This design was run with a modified .lib file in place of the original IHP SG13G2 PDK's. Gate delays, capacitances and power were changed (see the excerpt below), so these are not the results of the original IHP SG13G2. The PDK's .lef, .gds and wire RC files are unchanged.

==> config.mk <==
export PLATFORM = ihp-sg13g2
export DESIGN_NAME = elevator_scan_ctrl
export DESIGN_NICKNAME = d
export VERILOG_FILES = /design/src/rtl/elevator_pkg.sv /design/src/rtl/elevator_call_latch.sv /design/src/rtl/elevator_scan_ctrl.sv
export SDC_FILE = /design/constraint.sdc
export NUM_CORES = 1
export LEC_CHECK = 0
export BUFFER_PORTS_ARGS = -buffer_cell sg13g2_buf_2
export CORE_UTILIZATION = 55
export CTS_CLUSTER_SIZE = 5
export DETAILED_ROUTE_END_ITERATION = 8
export LIB_FILES = /design/modified/sg13g2_stdcell_typ_1p20V_25C.lib
export PLACE_DENSITY = 0.79
export SETUP_SLACK_MARGIN = 0.02
export SLEW_MARGIN = 0
export SYNTH_ARGS = -nofsm -noshare
export SYNTH_HDL_FRONTEND = slang
export SYNTH_SLANG_ARGS = --single-unit
==> constraint.sdc <==
create_clock -name clk -period 4.6 [get_ports clk]
set_input_delay 0.92 -clock clk [delete_from_list [all_inputs] [get_ports clk]]
set_output_delay 0.92 -clock clk [all_outputs]
set_load 0.01 [all_outputs]
==> src/rtl/elevator_pkg.sv <==
// Shared encodings for the SCAN elevator controller: FSM states and the
// actuator command values driven onto the engine and door outputs.
package elevator_pkg;

    typedef enum logic [2:0] {
        ST_IDLE      = 3'd0,
        ST_MOVE_UP   = 3'd1,
        ST_MOVE_DOWN = 3'd2,
        ST_OPEN      = 3'd3,
        ST_WAIT      = 3'd4,
        ST_CLOSE     = 3'd5
    } state_t;

    localparam logic [1:0] ENGINE_IDLE = 2'd0;
    localparam logic [1:0] ENGINE_DOWN = 2'd1;
    localparam logic [1:0] ENGINE_UP   = 2'd2;

    localparam logic [1:0] DOOR_IDLE  = 2'd0;
    localparam logic [1:0] DOOR_OPEN  = 2'd1;
    localparam logic [1:0] DOOR_CLOSE = 2'd2;

endpackage

==> src/rtl/elevator_call_latch.sv <==
// Per-floor call lamps (cabin, hall-up, hall-down) with set-over-clear
// priority, plus the position reductions the SCAN FSM decides on:
// calls above/below/at the current floor and beyond the neighbouring floors.
module elevator_call_latch
    import elevator_pkg::*;
#(
    parameter int FLOORS  = 8,
    parameter int FLOOR_W = $clog2(FLOORS)
) (
    input  logic               clk,
    input  logic               reset,
    input  logic [FLOOR_W-1:0] floor,
    input  logic               hold_here,
    input  logic [FLOORS-1:0]  btn_num_in,
    input  logic [FLOORS-1:0]  btn_up_out,
    input  logic [FLOORS-1:0]  btn_down_out,
    input  logic [FLOORS-1:0]  clr_in,
    input  logic [FLOORS-1:0]  clr_up,
    input  logic [FLOORS-1:0]  clr_down,
    output logic [FLOORS-1:0]  lamp_in,
    output logic [FLOORS-1:0]  lamp_up,
    output logic [FLOORS-1:0]  lamp_down,
    output logic               above,
    output logic               below,
    output logic               here,
    output logic               above_beyond,
    output logic               below_beyond
);

    logic [FLOORS-1:0] pending;
    logic [FLOORS-1:0] gt_cur;
    logic [FLOORS-1:0] lt_cur;
    logic [FLOORS-1:0] gt_next;
    logic [FLOORS-1:0] lt_next;
    logic [FLOORS-1:0] allow;
    logic [FLOORS-1:0] up_ok;
    logic [FLOORS-1:0] down_ok;

    // Position masks relative to the current floor and to its neighbours.
    // A press at the current floor while the door is open is already served,
    // so it is masked out of the set path.
    genvar gi;
    generate
        for (gi = 0; gi < FLOORS; gi++) begin : g_floor
            assign gt_cur[gi]  = (gi > int'(floor));
            assign lt_cur[gi]  = (gi < int'(floor));
            assign gt_next[gi] = (gi > int'(floor) + 1);
            assign lt_next[gi] = (gi + 1 < int'(floor));
            assign allow[gi]   = !(hold_here && (gi == int'(floor)));
        end
    endgenerate

    // No up call exists at the top floor and no down call at the ground floor.
    assign up_ok   = allow & ~(FLOORS'(1) << (FLOORS - 1));
    assign down_ok = allow & ~FLOORS'(1);

    assign pending      = lamp_in | lamp_up | lamp_down;
    assign above        = |(pending & gt_cur);
    assign below        = |(pending & lt_cur);
    assign here         = pending[floor];
    assign above_beyond = |(pending & gt_next);
    assign below_beyond = |(pending & lt_next);

    // Lamp registers: a new press wins over a service clear on the same edge.
    always_ff @(posedge clk or negedge reset) begin
        if (!reset) begin
            lamp_in   <= '0;
            lamp_up   <= '0;
            lamp_down <= '0;
        end else begin
            lamp_in   <= (lamp_in   & ~clr_in)   | (btn_num_in   & allow);
            lamp_up   <= (lamp_up   & ~clr_up)   | (btn_up_out   & up_ok);
            lamp_down <= (lamp_down & ~clr_down) | (btn_down_out & down_ok);
        end
    end

endmodule

==> src/rtl/elevator_scan_ctrl.sv <==
// SCAN (collective) elevator car controller: serves latched calls in the
// current direction before reversing, times floor travel and door dwell,
// and drives registered engine/door/indicator outputs.
module elevator_scan_ctrl
    import elevator_pkg::*;
#(
    parameter int FLOORS        = 8,
    parameter int FLOOR_W       = $clog2(FLOORS),
    parameter int TRAVEL_CYCLES = 16,
    parameter int DOOR_CYCLES   = 32
) (
    input  logic               clk,
    input  logic               reset,
    input  logic               open_btn,
    input  logic               close_btn,
    input  logic               overload,
    input  logic [FLOORS-1:0]  btn_num_in,
    input  logic [FLOORS-1:0]  btn_up_out,
    input  logic [FLOORS-1:0]  btn_down_out,
    output logic [1:0]         engine,
    output logic [1:0]         door,
    output logic [FLOOR_W-1:0] level_display,
    output logic               dir_up,
    output logic [FLOORS-1:0]  lamp_in,
    output logic [FLOORS-1:0]  lamp_up,
    output logic [FLOORS-1:0]  lamp_down
);

    localparam int TRAVEL_W = (TRAVEL_CYCLES > 2) ? $clog2(TRAVEL_CYCLES) : 1;
    localparam int DOOR_W   = (DOOR_CYCLES > 2) ? $clog2(DOOR_CYCLES) : 1;
    // Counters run down to zero, so loading N-1 gives exactly N cycles.
    localparam logic [TRAVEL_W-1:0] TRAVEL_LOAD = TRAVEL_W'(TRAVEL_CYCLES - 1);
    localparam logic [DOOR_W-1:0]   DOOR_LOAD   = DOOR_W'(DOOR_CYCLES - 1);

    state_t              state;
    logic [FLOOR_W-1:0]  floor;
    logic [TRAVEL_W-1:0] travel_cnt;
    logic [DOOR_W-1:0]   dwell_cnt;

    logic [FLOOR_W-1:0]  floor_up;
    logic [FLOOR_W-1:0]  floor_down;
    logic [FLOORS-1:0]   oh_cur;
    logic [FLOORS-1:0]   oh_up;
    logic [FLOORS-1:0]   oh_down;
    logic                travel_done;
    logic                stop_up;
    logic                stop_down;
    logic                flip_up;
    logic                flip_down;
    logic                hold_here;
    logic                above;
    logic                below;
    logic                here;
    logic                above_beyond;
    logic                below_beyond;
    logic [FLOORS-1:0]   clr_in;
    logic [FLOORS-1:0]   clr_up;
    logic [FLOORS-1:0]   clr_down;

    assign level_display = floor;
    assign hold_here     = (state == ST_OPEN) || (state == ST_WAIT);

    // Neighbour floors are only consulted while moving toward them, so the
    // wrap at the shaft ends is never used.
    assign floor_up    = floor + FLOOR_W'(1);
    assign floor_down  = floor - FLOOR_W'(1);
    assign oh_cur      = FLOORS'(1) << floor;
    assign oh_up       = FLOORS'(1) << floor_up;
    assign oh_down     = FLOORS'(1) << floor_down;
    assign travel_done = (travel_cnt == '0);

    // Stop at the arriving floor for a cabin call, a same-direction hall call,
    // or when nothing lies further on; in the last case an opposite hall call
    // there is picked up and the service direction reverses.
    assign flip_up   = !above_beyond && lamp_down[floor_up];
    assign stop_up   = lamp_in[floor_up] || lamp_up[floor_up] || !above_beyond;
    assign flip_down = !below_beyond && lamp_up[floor_down];
    assign stop_down = lamp_in[floor_down] || lamp_down[floor_down] || !below_beyond;

    elevator_call_latch #(
        .FLOORS  (FLOORS),
        .FLOOR_W (FLOOR_W)
    ) u_calls (
        .clk          (clk),
        .reset        (reset),
        .floor        (floor),
        .hold_here    (hold_here),
        .btn_num_in   (btn_num_in),
        .btn_up_out   (btn_up_out),
        .btn_down_out (btn_down_out),
        .clr_in       (clr_in),
        .clr_up       (clr_up),
        .clr_down     (clr_down),
        .lamp_in      (lamp_in),
        .lamp_up      (lamp_up),
        .lamp_down    (lamp_down),
        .above        (above),
        .below        (below),
        .here         (here),
        .above_beyond (above_beyond),
        .below_beyond (below_beyond)
    );

    // Service clears: lamps are dropped on the edge that opens the door.
    always_comb begin
        clr_in   = '0;
        clr_up   = '0;
        clr_down = '0;
        case (state)
            ST_IDLE: begin
                if (here) begin
                    clr_in   = oh_cur;
                    clr_up   = oh_cur;
                    clr_down = oh_cur;
                end
            end
            ST_MOVE_UP: begin
                if (travel_done && stop_up) begin
                    clr_in = oh_up;
                    clr_up = oh_up;
                    if (flip_up) begin
                        clr_down = oh_up;
                    end
                end
            end
            ST_MOVE_DOWN: begin
                if (travel_done && stop_down) begin
                    clr_in   = oh_down;
                    clr_down = oh_down;
                    if (flip_down) begin
                        clr_up = oh_down;
                    end
                end
            end
            default: ;
        endcase
    end

    // Car FSM with travel/dwell timing and registered actuator commands.
    always_ff @(posedge clk or negedge reset) begin
        if (!reset) begin
            state      <= ST_IDLE;
            floor      <= '0;
            dir_up     <= 1'b1;
            travel_cnt <= '0;
            dwell_cnt  <= '0;
            engine     <= ENGINE_IDLE;
            door       <= DOOR_IDLE;
        end else begin
            case (state)
                ST_IDLE: begin
                    if (here) begin
                        state <= ST_OPEN;
                        door  <= DOOR_OPEN;
                    end else if (dir_up && above) begin
                        state      <= ST_MOVE_UP;
                        engine     <= ENGINE_UP;
                        travel_cnt <= TRAVEL_LOAD;
                    end else if (below) begin
                        state      <= ST_MOVE_DOWN;
                        engine     <= ENGINE_DOWN;
                        dir_up     <= 1'b0;
                        travel_cnt <= TRAVEL_LOAD;
                    end else if (above) begin
                        state      <= ST_MOVE_UP;
                        engine     <= ENGINE_UP;
                        dir_up     <= 1'b1;
                        travel_cnt <= TRAVEL_LOAD;
                    end
                end
                ST_MOVE_UP: begin
                    if (travel_done) begin
                        floor <= floor_up;
                        if (stop_up) begin
                            state  <= ST_OPEN;
                            engine <= ENGINE_IDLE;
                            door   <= DOOR_OPEN;
                            if (flip_up) begin
                                dir_up <= 1'b0;
                            end
                        end else begin
                            travel_cnt <= TRAVEL_LOAD;
                        end
                    end else begin
                        travel_cnt <= travel_cnt - TRAVEL_W'(1);
                    end
                end
                ST_MOVE_DOWN: begin
                    if (travel_done) begin
                        floor <= floor_down;
                        if (stop_down) begin
                            state  <= ST_OPEN;
                            engine <= ENGINE_IDLE;
                            door   <= DOOR_OPEN;
                            if (flip_down) begin
                                dir_up <= 1'b1;
                            end
                        end else begin
                            travel_cnt <= TRAVEL_LOAD;
                        end
                    end else begin
                        travel_cnt <= travel_cnt - TRAVEL_W'(1);
                    end
                end
                ST_OPEN: begin
                    state     <= ST_WAIT;
                    door      <= DOOR_IDLE;
                    dwell_cnt <= DOOR_LOAD;
                end
                ST_WAIT: begin
                    // Open request and overload both restart the dwell and
                    // take priority over a close request.
                    if (overload || open_btn) begin
                        dwell_cnt <= DOOR_LOAD;
                    end else if (close_btn || (dwell_cnt == '0)) begin
                        state <= ST_CLOSE;
                        door  <= DOOR_CLOSE;
                    end else begin
                        dwell_cnt <= dwell_cnt - DOOR_W'(1);
                    end
                end
                ST_CLOSE: begin
                    if (open_btn || overload) begin
                        state <= ST_OPEN;
                        door  <= DOOR_OPEN;
                    end else begin
                        state <= ST_IDLE;
                        door  <= DOOR_IDLE;
                    end
                end
                default: begin
                    state  <= ST_IDLE;
                    engine <= ENGINE_IDLE;
                    door   <= DOOR_IDLE;
                end
            endcase
        end
    end

endmodule

==> ihp-sg13g2_excerpts/config.mk <==
# From ihp-sg13g2/config.mk (excerpt)
# The design's config.mk overrides what is set with ?=.
export DONT_USE_CELLS += \
sg13g2_lgcp_1 \
sg13g2_sighold \
sg13g2_slgcp_1 \
sg13g2_dfrbp_2
export IO_PLACER_V ?= Metal2
export IO_PLACER_H ?= Metal3
export MIN_ROUTING_LAYER    ?= Metal2
export MAX_ROUTING_LAYER    ?= Metal5
==> ihp-sg13g2_excerpts/tech.lef <==
# From ihp-sg13g2/lef/sg13g2_tech.lef (excerpt)
LAYER Metal1
  TYPE ROUTING ;
  DIRECTION HORIZONTAL ;
  PITCH 0.42 ;
  WIDTH 0.16 ;
END Metal1
LAYER Metal2
  TYPE ROUTING ;
  DIRECTION VERTICAL ;
  PITCH 0.48 ;
  WIDTH 0.20 ;
END Metal2
LAYER Metal3
  TYPE ROUTING ;
  DIRECTION HORIZONTAL ;
  PITCH 0.42 ;
  WIDTH 0.20 ;
END Metal3
LAYER Metal4
  TYPE ROUTING ;
  DIRECTION VERTICAL ;
  PITCH 0.48 ;
  WIDTH 0.20 ;
END Metal4
LAYER Metal5
  TYPE ROUTING ;
  DIRECTION HORIZONTAL ;
  PITCH 0.42 ;
  WIDTH 0.20 ;
END Metal5
# From ihp-sg13g2/lef/sg13g2_stdcell.lef (excerpt)
SITE CoreSite
  CLASS CORE ;
  SIZE 0.48 BY 3.78 ;
END CoreSite
==> ihp-sg13g2_excerpts/setRC.tcl <==
# From ihp-sg13g2/setRC.tcl (excerpt)
# Resistance in kohm and capacitance in pF, per um of wire. Final timing uses extracted values instead.
set_layer_rc -layer Metal2 -resistance 2.53519E-03 -capacitance 1.69121E-04
set_layer_rc -layer Metal3 -resistance 1.54329E-03 -capacitance 1.82832E-04
set_layer_rc -layer Metal4 -resistance 6.31424E-04 -capacitance 1.66454E-04
set_layer_rc -layer Metal5 -resistance 6.84051E-04 -capacitance 8.57431E-05
set_wire_rc -signal -resistance 2.07259E-03 -capacitance 1.73072E-04
set_wire_rc -clock -resistance 2.48603E-03 -capacitance 1.44812E-04
==> ihp-sg13g2_excerpts/modified/cells.lib <==
/* modified .lib: these are not the original PDK's values */
/* An excerpt, not the whole library; the values are the modified ones that the flow read. Cells:
   for some kinds of gate, the type with the most instances after synthesis of run 1. It also covers
   part of the worst setup path after layout of run 1. Delay tables are given for some arcs of that
   path, cut to the rows and columns near its slews and loads. Of an arc's conditions, only those
   that set its delay on the path are kept. The other tables are samples, cut to their first index
   points. Other cells, attributes and tables are omitted. */
/* /design/modified/sg13g2_stdcell_typ_1p20V_25C.lib (modified) */
library (sg13g2_stdcell_typ_1p20V_25C) {
  delay_model : table_lookup;
  capacitive_load_unit (1,pf);
  leakage_power_unit : "1pW";
  time_unit : "1ns";
  voltage_unit : "1V";
  nom_voltage : 1.2;
  power_lut_template (POWER_7x7ds1) {
    variable_1 : input_transition_time;
    variable_2 : total_output_net_capacitance;
  }
  lu_table_template (TIMING_DELAY_7x7ds1) {
    variable_1 : input_net_transition;
    variable_2 : total_output_net_capacitance;
  }
  power_lut_template (passive_POWER_7x1ds1) {
    variable_1 : input_transition_time;
  }
  cell (sg13g2_a21o_1) {
    area : 12.7008;
    pin (X) {
      direction : "output";
      function : "((A1*A2)+B1)";
      timing () {
        related_pin : "A2";
        timing_sense : positive_unate;
        timing_type : combinational;
        when : "!B1";
        cell_rise (TIMING_DELAY_7x7ds1) {
          index_1 ("0.0966, 0.174, 0.3294");
          index_2 ("0.001, 0.0234, 0.039");
          values ( \
            "0.13206, 0.211593, 0.260763", \
            "0.159232, 0.23999, 0.289242", \
            "0.200222, 0.283188, 0.332433" \
          );
        }
      }
    }
    pin (A1) {
      direction : "input";
      capacitance : 0.00301651;
    }
    pin (A2) {
      direction : "input";
      capacitance : 0.00311615;
    }
    pin (B1) {
      direction : "input";
      capacitance : 0.00292111;
    }
  }
  cell (sg13g2_a21oi_1) {
    area : 9.072;
    cell_leakage_power : 64.1071;
    pin (Y) {
      direction : "output";
      function : "!((A1*A2)+B1)";
    }
    pin (A1) {
      direction : "input";
      capacitance : 0.00334545;
    }
    pin (A2) {
      direction : "input";
      capacitance : 0.00338493;
    }
    pin (B1) {
      direction : "input";
      capacitance : 0.0031949;
    }
  }
  cell (sg13g2_and2_1) {
    area : 9.072;
    cell_leakage_power : 97.7031;
    pin (X) {
      direction : "output";
      function : "(A*B)";
      timing () {
        related_pin : "B";
        timing_sense : positive_unate;
        timing_type : combinational;
        cell_rise (TIMING_DELAY_7x7ds1) {
          index_1 ("0.3294, 0.6408");
          index_2 ("0.0234, 0.039");
          values ( \
            "0.258345, 0.308077", \
            "0.314624, 0.363824" \
          );
        }
      }
    }
    pin (A) {
      direction : "input";
      capacitance : 0.00305107;
    }
    pin (B) {
      direction : "input";
      capacitance : 0.00304334;
    }
  }
  cell (sg13g2_buf_1) {
    area : 7.2576;
    cell_leakage_power : 82.7377;
    pin (X) {
      direction : "output";
      function : "A";
      timing () {
        related_pin : "A";
        timing_sense : positive_unate;
        timing_type : combinational;
        cell_rise (TIMING_DELAY_7x7ds1) {
          index_1 ("0.0966, 0.174, 0.3294, 0.6408, 1.263");
          index_2 ("0.0234, 0.039, 0.0648");
          values ( \
            "0.252195, 0.325959, 0.447326", \
            "0.288617, 0.36224, 0.483812", \
            "0.34257, 0.416054, 0.537077", \
            "0.420824, 0.493678, 0.614547", \
            "0.532641, 0.605363, 0.725267" \
          );
        }
      }
    }
    pin (A) {
      direction : "input";
      capacitance : 0.00285187;
    }
  }
  cell (sg13g2_dfrbpq_1) {
    area : 48.9888;
    cell_leakage_power : 285.889;
    pin (Q) {
      direction : "output";
      function : "IQ";
      timing () {
        related_pin : "CLK";
        timing_sense : non_unate;
        timing_type : rising_edge;
        cell_rise (TIMING_DELAY_7x7ds1) {
          index_1 ("0.0186, 0.0966");
          index_2 ("0.039, 0.0648");
          values ( \
            "0.312549, 0.397356", \
            "0.357698, 0.442082" \
          );
        }
      }
    }
    pin (CLK) {
      direction : "input";
      capacitance : 0.00285277;
      internal_power () {
        rise_power (passive_POWER_7x1ds1) {
          index_1 ("0.0186, 0.0966, 0.174");
          values ( \
            "0.0112677, 0.0108737, 0.0109006" \
          );
        }
      }
    }
    pin (D) {
      direction : "input";
      capacitance : 0.00146221;
    }
    pin (RESET_B) {
      direction : "input";
      capacitance : 0.00523926;
    }
    ff (IQ,IQN) {
      clear : "RESET_B'";
      clocked_on : "CLK";
      next_state : "D";
    }
  }
  cell (sg13g2_inv_1) {
    area : 5.4432;
    cell_leakage_power : 30.8716;
    pin (Y) {
      direction : "output";
      function : "!(A)";
      timing () {
        related_pin : "A";
        timing_sense : negative_unate;
        timing_type : combinational;
        cell_rise (TIMING_DELAY_7x7ds1) {
          index_1 ("0.0186, 0.0966, 0.174");
          index_2 ("0.001, 0.0234");
          values ( \
            "0.0238551, 0.0984804", \
            "0.0462067, 0.14776", \
            "0.0573728, 0.186795" \
          );
        }
      }
    }
    pin (A) {
      direction : "input";
      capacitance : 0.00407178;
    }
  }
  cell (sg13g2_mux2_1) {
    area : 18.144;
    cell_leakage_power : 201.998;
    pin (X) {
      direction : "output";
      function : "(!S*A0)+(S*A1)";
      timing () {
        related_pin : "A0";
        timing_sense : positive_unate;
        timing_type : combinational;
        cell_rise (TIMING_DELAY_7x7ds1) {
          index_1 ("0.0186, 0.0966");
          index_2 ("0.001, 0.0234");
          values ( \
            "0.0800954, 0.151691", \
            "0.1161, 0.188033" \
          );
        }
      }
    }
    pin (A0) {
      direction : "input";
      capacitance : 0.00361472;
    }
    pin (A1) {
      direction : "input";
      capacitance : 0.00374999;
    }
    pin (S) {
      direction : "input";
      capacitance : 0.0065654;
    }
  }
  cell (sg13g2_nand2_1) {
    area : 7.2576;
    cell_leakage_power : 84.4954;
    pin (Y) {
      direction : "output";
      function : "!(A*B)";
      internal_power () {
        related_pin : "B";
        rise_power (POWER_7x7ds1) {
          index_1 ("0.0186, 0.0966");
          index_2 ("0.001, 0.0234");
          values ( \
            "0.00209078, 0.00224892", \
            "0.00192727, 0.00210301" \
          );
        }
      }
    }
    pin (A) {
      direction : "input";
      capacitance : 0.00392486;
    }
    pin (B) {
      direction : "input";
      capacitance : 0.00405024;
    }
  }
  cell (sg13g2_nand4_1) {
    area : 10.8864;
    pin (Y) {
      direction : "output";
      function : "!(A*B*C*D)";
      timing () {
        related_pin : "A";
        timing_sense : negative_unate;
        timing_type : combinational;
        cell_fall (TIMING_DELAY_7x7ds1) {
          index_1 ("0.3294, 0.6408");
          index_2 ("0.001, 0.0234");
          values ( \
            "0.204904, 0.580518", \
            "0.266701, 0.733386" \
          );
        }
      }
    }
    pin (A) {
      direction : "input";
      capacitance : 0.0039046;
    }
    pin (B) {
      direction : "input";
      capacitance : 0.00409406;
    }
    pin (C) {
      direction : "input";
      capacitance : 0.00411954;
    }
    pin (D) {
      direction : "input";
      capacitance : 0.0040791;
    }
  }
  cell (sg13g2_nor2_1) {
    area : 7.2576;
    cell_leakage_power : 50.5833;
    pin (Y) {
      direction : "output";
      function : "!(A+B)";
      timing () {
        related_pin : "A";
        timing_sense : negative_unate;
        timing_type : combinational;
        cell_rise (TIMING_DELAY_7x7ds1) {
          index_1 ("0.0186, 0.0966");
          index_2 ("0.001, 0.0234, 0.039");
          values ( \
            "0.0683751, 0.281855, 0.428194", \
            "0.106945, 0.332585, 0.479417" \
          );
        }
      }
    }
    pin (A) {
      direction : "input";
      capacitance : 0.00352719;
    }
    pin (B) {
      direction : "input";
      capacitance : 0.00338611;
    }
  }
  cell (sg13g2_o21ai_1) {
    area : 9.072;
    cell_leakage_power : 69.652;
    pin (Y) {
      direction : "output";
      function : "!((A1+A2)*B1)";
      timing () {
        related_pin : "A1";
        timing_sense : negative_unate;
        timing_type : combinational;
        cell_rise (TIMING_DELAY_7x7ds1) {
          index_1 ("0.0186, 0.0966");
          index_2 ("0.001, 0.0234");
          values ( \
            "0.0614942, 0.205737", \
            "0.0877204, 0.235549" \
          );
        }
      }
      internal_power () {
        related_pin : "B1";
        rise_power (POWER_7x7ds1) {
          index_1 ("0.0186, 0.0966");
          index_2 ("0.001, 0.0234, 0.039");
          values ( \
            "0.00108747, 0.00141724, 0.00141235", \
            "0.000988987, 0.00126568, 0.00129071" \
          );
        }
      }
    }
    pin (A1) {
      direction : "input";
      capacitance : 0.00404586;
    }
    pin (A2) {
      direction : "input";
      capacitance : 0.00400872;
    }
    pin (B1) {
      direction : "input";
      capacitance : 0.00385156;
    }
  }
  cell (sg13g2_or3_1) {
    area : 12.7008;
    cell_leakage_power : 70.7153;
    pin (X) {
      direction : "output";
      function : "(A+B+C)";
      timing () {
        related_pin : "A";
        timing_sense : positive_unate;
        timing_type : combinational;
        cell_rise (TIMING_DELAY_7x7ds1) {
          index_1 ("0.0186, 0.0966, 0.174");
          index_2 ("0.001, 0.0234");
          values ( \
            "0.0871511, 0.178466", \
            "0.142347, 0.234194", \
            "0.179873, 0.273194" \
          );
        }
      }
    }
    pin (A) {
      direction : "input";
      capacitance : 0.00370975;
    }
    pin (B) {
      direction : "input";
      capacitance : 0.00361451;
    }
    pin (C) {
      direction : "input";
      capacitance : 0.0034364;
    }
  }
  cell (sg13g2_xnor2_1) {
    area : 14.5152;
    cell_leakage_power : 169.447;
    pin (Y) {
      direction : "output";
      function : "!(A^B)";
      timing () {
        related_pin : "A";
        timing_sense : non_unate;
        timing_type : combinational;
        cell_rise (TIMING_DELAY_7x7ds1) {
          index_1 ("0.0186, 0.0966");
          index_2 ("0.001, 0.0234, 0.039");
          values ( \
            "0.0815942, 0.279622, 0.414521", \
            "0.122907, 0.327875, 0.463319" \
          );
        }
      }
    }
    pin (A) {
      direction : "input";
      capacitance : 0.00573423;
    }
    pin (B) {
      direction : "input";
      capacitance : 0.00519008;
    }
  }
}
(results with the modified .lib)
[The excerpt's cells in the synthesized netlist of run 1]
Cells by type
  o21ai_1: count 92, total area 834.6 um^2
  nand2_1: count 46, total area 333.8 um^2
  dfrbpq_1: count 44, total area 2155.5 um^2
  nor2_1: count 38, total area 275.8 um^2
  a21oi_1: count 16, total area 145.2 um^2
  inv_1: count 15, total area 81.6 um^2
  a21o_1: count 12, total area 152.4 um^2
  and2_1: count 10, total area 90.7 um^2
  buf_1: count 10, total area 72.6 um^2
  or3_1: count 8, total area 101.6 um^2
  mux2_1: count 7, total area 127.0 um^2
  xnor2_1: count 5, total area 72.6 um^2
  nand4_1: count 4, total area 43.5 um^2
  types not in the excerpt (20): count 111, total area 1427.4 um^2
  total: count 418, total area 5914.5 um^2

[Worst setup path after layout of run 1, arc by arc]
With extracted wires. A load is pins plus wire; the timer also models wire resistance, so a delay can differ from the table's value at that load.
Launch
  path type: register to register
  launch clock arrival: 0.4498 ns
Arcs
  dfrbpq_1: timing arc CLK->Q, edges rise->rise, wire delay to the input 0.0000 ns, slew at the input 0.0908 ns, fanout 8, output load 0.0453 pF, cell delay 0.3744 ns, output arrival 0.8242 ns
  buf_1: timing arc A->X, edges rise->rise, wire delay to the input 0.0010 ns, slew at the input 0.2221 ns, fanout 8, output load 0.0485 pF, cell delay 0.4230 ns, output arrival 1.2482 ns
  buf_1: timing arc A->X, edges rise->rise, wire delay to the input 0.0005 ns, slew at the input 0.3422 ns, fanout 8, output load 0.0508 pF, cell delay 0.4737 ns, output arrival 1.7224 ns
  and2_1: timing arc B->X, edges rise->rise, wire delay to the input 0.0007 ns, slew at the input 0.3583 ns, fanout 7, output load 0.0386 pF, cell delay 0.3119 ns, output arrival 2.0350 ns
  a221oi_1: timing arc B1->Y, edges rise->fall, wire delay to the input 0.0003 ns, slew at the input 0.1879 ns, fanout 1, output load 0.0041 pF, cell delay 0.1310 ns, output arrival 2.1663 ns
  a22oi_1: timing arc B1->Y, edges fall->rise, wire delay to the input 0.0000 ns, slew at the input 0.1194 ns, fanout 1, output load 0.0045 pF, cell delay 0.1299 ns, output arrival 2.2963 ns
  a21o_1: timing arc A2->X, edges rise->rise, wire delay to the input 0.0000 ns, slew at the input 0.1012 ns, fanout 6, output load 0.0368 pF, cell delay 0.2553 ns, output arrival 2.5516 ns
  buf_1: timing arc A->X, edges rise->rise, wire delay to the input 0.0005 ns, slew at the input 0.1765 ns, fanout 8, output load 0.0552 pF, cell delay 0.4390 ns, output arrival 2.9911 ns
  nand4_1: timing arc A->Y, edges rise->fall, wire delay to the input 0.0015 ns, slew at the input 0.3879 ns, fanout 2, output load 0.0118 pF, cell delay 0.4050 ns, output arrival 3.3976 ns
  nand3b_1: timing arc B->Y, edges fall->rise, wire delay to the input 0.0001 ns, slew at the input 0.3444 ns, fanout 2, output load 0.0081 pF, cell delay 0.2189 ns, output arrival 3.6166 ns
  a21o_1: timing arc A2->X, edges rise->rise, wire delay to the input 0.0000 ns, slew at the input 0.1754 ns, fanout 1, output load 0.0029 pF, cell delay 0.1666 ns, output arrival 3.7832 ns
End of the path
  arrival: 3.7833 ns
  required time: 4.9143 ns
  setup slack: 1.1310 ns

(results with the modified .lib)
==> impl_metrics.ini, run 1 <==
[status]
status = finished clean

[timing]
drv_fanout = 0
tightest_slew_ps = 579
min_period_ps = 3470
rsz0062_at_grt = no
skew_ps = 18.1
finalCritPeriodShare_pct = 75.4
slew_violations = 0
timing.fmax_mhz = 288
slew_headroom_pct = 76.9
hold_violations = 0
finalSetupTns_ps = 0
setup_viol = 0

[die]
core_area_um2 = 10500
die_w_um = 139
num_rows = 27
dieArea_um2 = 19200
tap_cells = 0
ioPinCount = 61
start_util_pct = 56.2
die_h_um = 139

[power]
p_int_w = 0.000891
power_frac_comb_pct = 41.2
leakage_nw = 165
power_w = 0.00145
power_density_nw_per_um2 = 226
worst_ir_drop_vdd_v = 0.00260
clkPwrFrac_pct = 12.0
swShare_pct = 38.7
seqPwrFrac_pct = 46.8
p_switching_w = 0.000562

[global_route]
grt_overflow_total = 0
grt_pass1_vias = 3311
gr-usage-all-layers_pct = 9.49
grt_antenna_before_repair = 0
grt_max_degree = 9
grt_pass1_wl_um = 21100

[logic_synthesis]
ys_ff_latch = 44
post_synth.cell_area_avg_um2 = 14.2
synth_seq_area_share_pct = 36.4
synthTopCellsByArea = dfrbpq_1, o21ai_1, nand2_1
netlist_area_um2 = 5910
synth_cell_type_count = 33
synth_area_leader_cell = dfrbpq_1
synth_top_area_share_pct = 36.4
synthFlopType = dfrbpq_1
ys_warn_count = 1
syn-instance-count = 418
syn-num-nets = 447

[clock_tree]
clock_latency_ps = 450
cts_tree = done
numCtsBuffers = 9
h-tree-depth = 3
clk_pin_slew_ps = 90
cts_hold_buf = 0
cts_resized = 0
cts_buffer_depth = 2
cts_sinks = 44
postCtsSetupBuffers = 0
clock-root-buffer = buf_4

[setup_path]
r2r_start = level_display[1]
cp-end-kind = register
worst-path-max-fanout = 8
r2r_end = door[1]
arrival_ps = 3780
worst_ep_required_time_ps = 4910
path_class = reg2reg
startpoint_type = register
reg2reg_depth = 10
r2r_slack_ps = 1130

[drt]
wl_per_cell_um = 27.1
viasPerCell = 6.96
dr.pass1.iters = 5
num_vias = 3389
drc = 0
antenna_left = 0
drtIter0Drc = 291
routed_wl_um = 13200

[worst_hold_path]
whs_path_depth = 2
min_path_type = reg2reg
hp-start = engine[1]
hold_end = engine[1]

[finish]
final_cells = 487
antennaDiodeCount = 0
final_cell_mix = o21ai_1, buf_2, nand2_1
nets = 514
area_delta_synth_final_pct = 8.83
fillers = 584
drive_above_1_share_pct = 16.0
final_common_cell = o21ai_1

[placed_design]
gp_congestion = 0.573
dp.cells = 474
io_buffer_count = 58
post-dp-hpwl_um = 10400

[flow_run]
drv_cap = 0
synthesized netlist by cell type, drive strengths merged (6+ instances only):
cell type,instances
nand3,9
a22oi,13
nor2b,7
a21o,12
nor3,17
buf,25
a221oi,10
and2,10
nor2,38
nand2b,16
or2,6
dfrbpq,44
mux2,8
or3,8
a21oi,16
inv,16
o21ai,92
nand2,48
sequential cells by signal (all words and copies together) (netlist names):
name / cells
state: 3
dir_up: 1
u_calls.lamp_down: 8
level_display: 3
u_calls.lamp_up: 8
engine: 2
travel_cnt: 4
door: 2
u_calls.lamp_in: 8
dwell_cnt: 5
metal layers:
| layer | share of wire [%] | routed length (um) | up-vias | global-route usage (%) |
|---|---|---|---|---|
| Metal5 | 0.0076 | 1 | - | 0 |
| Metal4 | 7.6 | 1010 | 2 | 0.462 |
| Metal3 | 43 | 5730 | 150 | 14.2 |
| Metal2 | 49 | 6470 | 1576 | 24.7 |
| Metal1 | - | - | 1661 | - |
power by group through the flow:
stage,registers [W],clock network [W],logic [W]
after detailed placement,0.000691,0,0.000590
after global routing,0.000689,0.000197,0.000659
after global placement,0.000689,0,0.000577
final,0.000681,0.000174,0.000598
after floorplan,0.000676,0,0.000481
after CTS,0.000680,0.000180,0.000593
cells by family (layout without fill, tap and decap cells):
family	count (synthesis)	after routing	synth area share, %
mux	13	13	5.71
buf+inv	41	110	7.12
xor+xnor	5	5	1.23
flops	44	44	36.4
compound gates	143	143	24.0
simple gates	172	172	25.5
how the worst max path moves through the flow:
stage | startpoint | end | slack (ps) | cells after the start
floorplan | open_btn | dwell_cnt[0] | 2280 | 7
global placement | level_display[1] | door[1] | 1270 | 10
detailed placement | level_display[1] | door[1] | 1270 | 10
CTS | level_display[1] | door[1] | 1210 | 10
global route | level_display[1] | door[1] | 970 | 10
finish | level_display[1] | door[1] | 1130 | 10
layout make-up:
class                      count  area (um2)  area share (%)
timing repair buffer          81         695            10.8
clock buffer                  13         160            2.48
sequential                    44        2160            33.5
multi-input combinational    333        3340            51.9
inverter                      16        88.9            1.38
stage by stage:
stage / util, % / hold slack (ps) / setup slack (ps) / cell area (um2)
6_report: 61.1 / 358 / 1130 / 6440
5_1_grt: 61.1 / 389 / 972 / 6440
4_1_cts: 61.1 / 365 / 1210 / 6440
3_5_place_dp: 59.6 / 338 / 1270 / 6280
3_3_place_gp: 59.6 / 333 / 1270 / 6280
2_1_floorplan: - / 331 / 2280 / 5910
critical path: stages, from the launching register on:
cell	delay [ps]
dfrbpq_1	370
buf_1	420
buf_1	470
and2_1	310
a221oi_1	130
a22oi_1	130
a21o_1	260
buf_1	440
nand4_1	400
nand3b_1	220
a21o_1	170
(Power assumes the default switching activity.)
==> run 2: changes to the inputs <==
--- a/config.mk
+++ b/config.mk
@@ -6,11 +6,11 @@
 export NUM_CORES = 1
 export LEC_CHECK = 0
 export BUFFER_PORTS_ARGS = -buffer_cell sg13g2_buf_2
-export CORE_UTILIZATION = 55
+export CORE_UTILIZATION = 52
 export CTS_CLUSTER_SIZE = 5
 export DETAILED_ROUTE_END_ITERATION = 8
 export LIB_FILES = /design/modified/sg13g2_stdcell_typ_1p20V_25C.lib
-export PLACE_DENSITY = 0.79
+export PLACE_DENSITY = 0.78
 export SETUP_SLACK_MARGIN = 0.02
 export SLEW_MARGIN = 0
 export SYNTH_ARGS = -nofsm -noshare
==> constraint.sdc (replaced) <==
create_clock -name clk -period 2.9 [get_ports clk]
set_input_delay 0.58 -clock clk [delete_from_list [all_inputs] [get_ports clk]]
set_output_delay 0.58 -clock clk [all_outputs]
set_load 0.01 [all_outputs]
(results with the modified .lib)
==> run 2 against run 1 <==
  * Utilization is 0.85 points lower
  * Sequential share of layout area is 0.45 points lower
  * Clock skew about the same
  * Via count down 0.47%
  * Power rose by 60%
  * Sequential power increased by 59%
  * Register-to-register slack worse by 870 ps
  * Clock-buffer cell count is the same
==> impl_metrics.ini, run 2 (same netlist as run 1, synthesis figures left out) <==
[drt]
route.layer.metal2.wl_um = 6500
dr.pass1.iters = 4
wl_metal4_um = 953
drtIter0Drc = 252
viasPerCell = 6.77
wl_metal3_um = 5800
wl_per_cell_um = 26.7
num_vias = 3373
antenna_left = 0
drc = 0
routed_wl_um = 13300

[global_route]
grt_max_degree = 9
grt_antenna_before_repair = 0
grt_pass1_wl_um = 20900
grt_overflow_total = 0
grt_pass1_vias = 3345
gr-usage-all-layers_pct = 9.26

[clock_tree]
clock_latency_ps = 460
clock-root-buffer = buf_4
cts_sinks = 44
postCtsSetupBuffers = 0
cts_tree = done
clk_pin_slew_ps = 100
cts_buffer_depth = 2
cts_resized = 0
cts_hold_buf = 0
numCtsBuffers = 9
h-tree-depth = 3

[finish]
final_cell_mix = o21ai_1, buf_2, nand2_1
final_cells = 498
antennaDiodeCount = 0
drive_above_1_share_pct = 16.5
utilization_pct = 60.3
fillers = 622
nets = 525
area_delta_synth_final_pct = 10.3
reg_top3 = u_calls.lamp_down (8), u_calls.lamp_in (8), u_calls.lamp_up (8)
final_common_cell = o21ai_1

[setup_path]
cp_top_family = buffers and inverters
cp-end-kind = register
slowest_stage = dfrbpq_1
path_cells = buf_2, buf_1, a21oi_1, a21o_1, a22oi_1, and2_2, buf_2, o21ai_1, o21ai_1
path_class = reg2reg
cp.buffers_inverters = 3
worst_ep_required_time_ps = 3210
worst-path-max-fanout = 8
startpoint_type = register
cpPeakStageDelay_ps = 370
arrival_ps = 2940

[die]
num_rows = 27
ioPinCount = 61
tap_cells = 0
core_area_um2 = 10800
die_h_um = 142
die_w_um = 142
start_util_pct = 54.6
dieArea_um2 = 20100

[flow_run]
drv_cap = 0

[timing]
skew_ps = 18.2
drv_fanout = 0
timing.fmax_mhz = 379
tightest_slew_ps = 539
setup_viol = 0
finalCritPeriodShare_pct = 90.9
setup_ws_ps = 264
slew_headroom_pct = 78.5
hold_violations = 0
rsz0062_at_grt = no
slew_violations = 0
min_period_ps = 2640
finalSetupTns_ps = 0

[worst_hold_path]
min_path_type = in2reg

[power]
worst_ir_drop_vdd_v = 0.00540
power_w = 0.00232
power_density_nw_per_um2 = 356
leakage_nw = 170

[placed_design]
io_buffer_count = 58
gp_congestion = 0.532
dp.cells = 485
post-dp-hpwl_um = 10500
dp_slack_ps = 286

[status]
status = finished clean
run 2: cell types whose count changed in the layout (fill, tap and decap cells not counted):
cell and delta:
and2_2 +1, buf_2 +3, buf_1 +8, and2_1 -1
run 2: path summary, 6_finish.rpt:
path                       slack (ps)  cells after the start                   end        startpoint
setup / recovery                  260                      9    u_calls.lamp_in[2]  level_display[0]
hold / removal                    340                      3    u_calls.lamp_up[0]     btn_up_out[0]
setup reg to reg                  260                      9    u_calls.lamp_in[2]  level_display[0]
hold reg to reg                   360                      2             engine[0]         engine[0]
max in group asynchronous        1580                      3  u_calls.lamp_down[7]             reset
min in group asynchronous         760                      2          dwell_cnt[0]             reset
run 2: area by class of cell:
type	instances	area, um2	area share (%)
clock buffers	13	160	2.45
inverters	16	88.9	1.36
multi-input cells	333	3340	51.2
flip-flops and latches	44	2160	33.0
repair buffers	92	780	12.0
run 2: per-layer routing:
metal | GRT usage [%] | vias up | part of all wire, %
Metal1 | - | 1689 | -
Metal2 | 23.4 | 1533 | 49
Metal3 | 14.0 | 147 | 44
Metal4 | 0.790 | 4 | 7.2
Metal5 | 0 | - | 0.23
run 2: tightest hold or removal path: cells and delay by family:
kind / cells / cell delay, ps
buffers and inverters: 1 / 100
AO/OA/AOI/OAI: 2 / 80
run 2: through the flow:
stage                     instance area [um2]  hold slack [ps]
after floorplan                          5910              331
after global placement                   6360              336
after detailed placement                 6360              341
final                                    6520              338
after CTS                                6520              313
after global routing                     6520              294
run 2: power by group:
part           internal (W)  switching, W
clock              0.000133      0.000151
sequential         0.000959      0.000118
combinational      0.000331      0.000629
total               0.00142      0.000898
==> run 3: changes to the inputs <==
--- a/config.mk
+++ b/config.mk
@@ -5,6 +5,7 @@
 export SDC_FILE = /design/constraint.sdc
 export NUM_CORES = 1
 export LEC_CHECK = 0
+export ABC_AREA = 1
 export BUFFER_PORTS_ARGS = -buffer_cell sg13g2_buf_2
 export CORE_UTILIZATION = 52
 export CTS_CLUSTER_SIZE = 5
(results with the modified .lib)
==> run 3 against run 2 <==
  * Area after synthesis increased by 1.4%
  * Clock skew shrank 7.4 ps
  * Fmax barely moved
  * Clock-buffer cell count unchanged
  * Sequential share of layout area fell by 1.2 points
  * Clock power about the same
  * Synthesized cell count up 19%
  * Via count increased by 9.0%
  * Highest routed layer unchanged
==> impl_metrics.ini, run 3 <==
[power]
p_switching_w = 0.00127
swShare_pct = 45.8
power_density_nw_per_um2 = 409
worst_ir_drop_vdd_v = 0.00859
clkPwrFrac_pct = 10.3
leakage_nw = 181
power_frac_comb_pct = 51.1
p_int_w = 0.00150
seqPwrFrac_pct = 38.6

[logic_synthesis]
synth_seq_area_share_pct = 35.9
synth_most_common_cell = nand2_1
post_synth.cell_area_avg_um2 = 12.1
yosys-top-cells-count = nand2_1, o21ai_1, nor2_1
synth_cell_type_count = 28
synthTopCellsByArea = dfrbpq_1, o21ai_1, nand2_1
netlist_area_um2 = 6000
ys_ff_latch = 44
synthFlopType = dfrbpq_1
syn-instance-count = 496
synth_top_area_share_pct = 35.9
synth_area_leader_cell = dfrbpq_1
ys_warn_count = 1
syn-num-nets = 525

[placed_design]
gp_congestion = 0.505
dp_slack_ps = 219
post-dp-hpwl_um = 11000
io_buffer_count = 58

[setup_path]
cp-end-kind = register
arrival_ps = 2940
worst-path-max-fanout = 8
path_class = reg2reg
worst_ep_required_time_ps = 3210
startpoint_type = register
reg2reg_depth = 12

[finish]
area_delta_synth_final_pct = 13.0
final_common_cell = nand2_1
final_cell_mix = nand2_1, o21ai_1, nor2_1
drive_above_1_share_pct = 18.7
reg_top3 = u_calls.lamp_down (8), u_calls.lamp_in (8), u_calls.lamp_up (8)
antennaDiodeCount = 0
nets = 614

[die]
die_w_um = 142
dieArea_um2 = 20300
core_area_um2 = 11300
die_h_um = 142
num_rows = 28
start_util_pct = 52.9
ioPinCount = 61
tap_cells = 0

[status]
status = finished clean

[clock_tree]
cts_hold_buf = 0
clk_pin_slew_ps = 90
cts_sinks = 44
h-tree-depth = 3
cts_buffer_depth = 2
clock_latency_ps = 450
clock-root-buffer = buf_4
numCtsBuffers = 9
cts_resized = 0
cts_tree = done

[worst_hold_path]
whs_path_depth = 3
min_path_type = in2reg

[drt]
routed_wl_um = 13800
antenna_left = 0
wl_per_cell_um = 23.4
drc = 0
viasPerCell = 6.27
dr.pass1.iters = 4
drtIter0Drc = 295
num_vias = 3678

[global_route]
grt_overflow_total = 0
grt_pass1_vias = 3540
gr-usage-all-layers_pct = 9.47
grt_pass1_wl_um = 21800
grt_antenna_before_repair = 0
grt_max_degree = 9

[timing]
setup_ws_ps = 267
timing.fmax_mhz = 380
hold_violations = 0
tightest_slew_ps = 582
finalCritPeriodShare_pct = 90.8
skew_ps = 10.8
slew_violations = 0
min_period_ps = 2630
drv_fanout = 0
finalSetupTns_ps = 0
setup_viol = 0
slew_headroom_pct = 76.8
rsz0062_at_grt = no

[flow_run]
drv_cap = 0
==> run 3: layout make-up <==
type	instances	area, um2
fillers	659	4550
flip-flops and latches	44	2160
repair buffers	90	822
clock buffers	13	160
inverters	67	379
multi-input cells	373	3260
==> run 3: layer usage <==
metal / wire [um] / GRT usage, % / part of all wire [%] / vias to the layer above
Metal1: - / - / - / 1839
Metal5: 29 / 0 / 0.21 / -
Metal3: 6260 / 15.3 / 45 / 151
Metal4: 819 / 0.0692 / 6.0 / 2
Metal2: 6660 / 23.4 / 48 / 1686
==> run 3: per-stage QoR <==
step	total power (W)	hold WS, ps	std cells	area, um2	utilization, %
3_5_place_dp	0.00246	325	572	6600	58.3
6_report	0.00277	338	587	6780	59.8
4_1_cts	0.00274	320	585	6760	59.7
2_1_floorplan	0.00208	309	496	6000	-
5_1_grt	0.00295	301	587	6780	59.8
3_3_place_gp	0.00243	323	572	6600	58.3
==> run 3: kinds of logic (layout without fill, tap and decap cells) <==
kind of cell    Yosys count  count (layout)  synth area share [%]
compound gates          149             149                  23.2
buf+inv                  79             170                  9.68
flops                    44              44                  35.9
simple gates            220             220                  30.1
mux                       1               1                 0.302
xor+xnor                  3               3                 0.726
==> run 3: power by group through the flow <==
stage | clock, W | combinational, W | sequential, W
after floorplan | 0 | 0.00102 | 0.00106
after global placement | 0 | 0.00135 | 0.00108
after detailed placement | 0 | 0.00138 | 0.00109
after CTS | 0.000292 | 0.00138 | 0.00107
after global routing | 0.000318 | 0.00156 | 0.00108
final | 0.000285 | 0.00142 | 0.00107
==> run 3: repair_timing <==
action | CTS | global route
setup buffers | 0 | 2
setup endpoints to repair | 0 | 5
hold endpoints to repair | 0 | 0
==> run 3: final timing paths <==
path | start | endpoint | slack [ps]
worst min-delay path | btn_num_in[7] | u_calls.lamp_in[7] | 340
worst min register to register | dwell_cnt[4] | dwell_cnt[4] | 350
min in group asynchronous | reset | state[0] | 510
worst max-delay path | level_display[0] | u_calls.lamp_down[5] | 270
worst max register to register | level_display[0] | u_calls.lamp_down[5] | 270
max in group asynchronous | reset | u_calls.lamp_up[5] | 1580
==> run 3: worst max-delay path: stages (launching register included) <==
cell	delay, ps
dfrbpq_1	370
buf_8	250
buf_1	300
nand2_1	160
o21ai_1	100
nor2_1	150
nor2_1	140
o21ai_1	110
a21oi_2	280
buf_2	310
nand2_1	110
nor2_1	140
o21ai_1	80
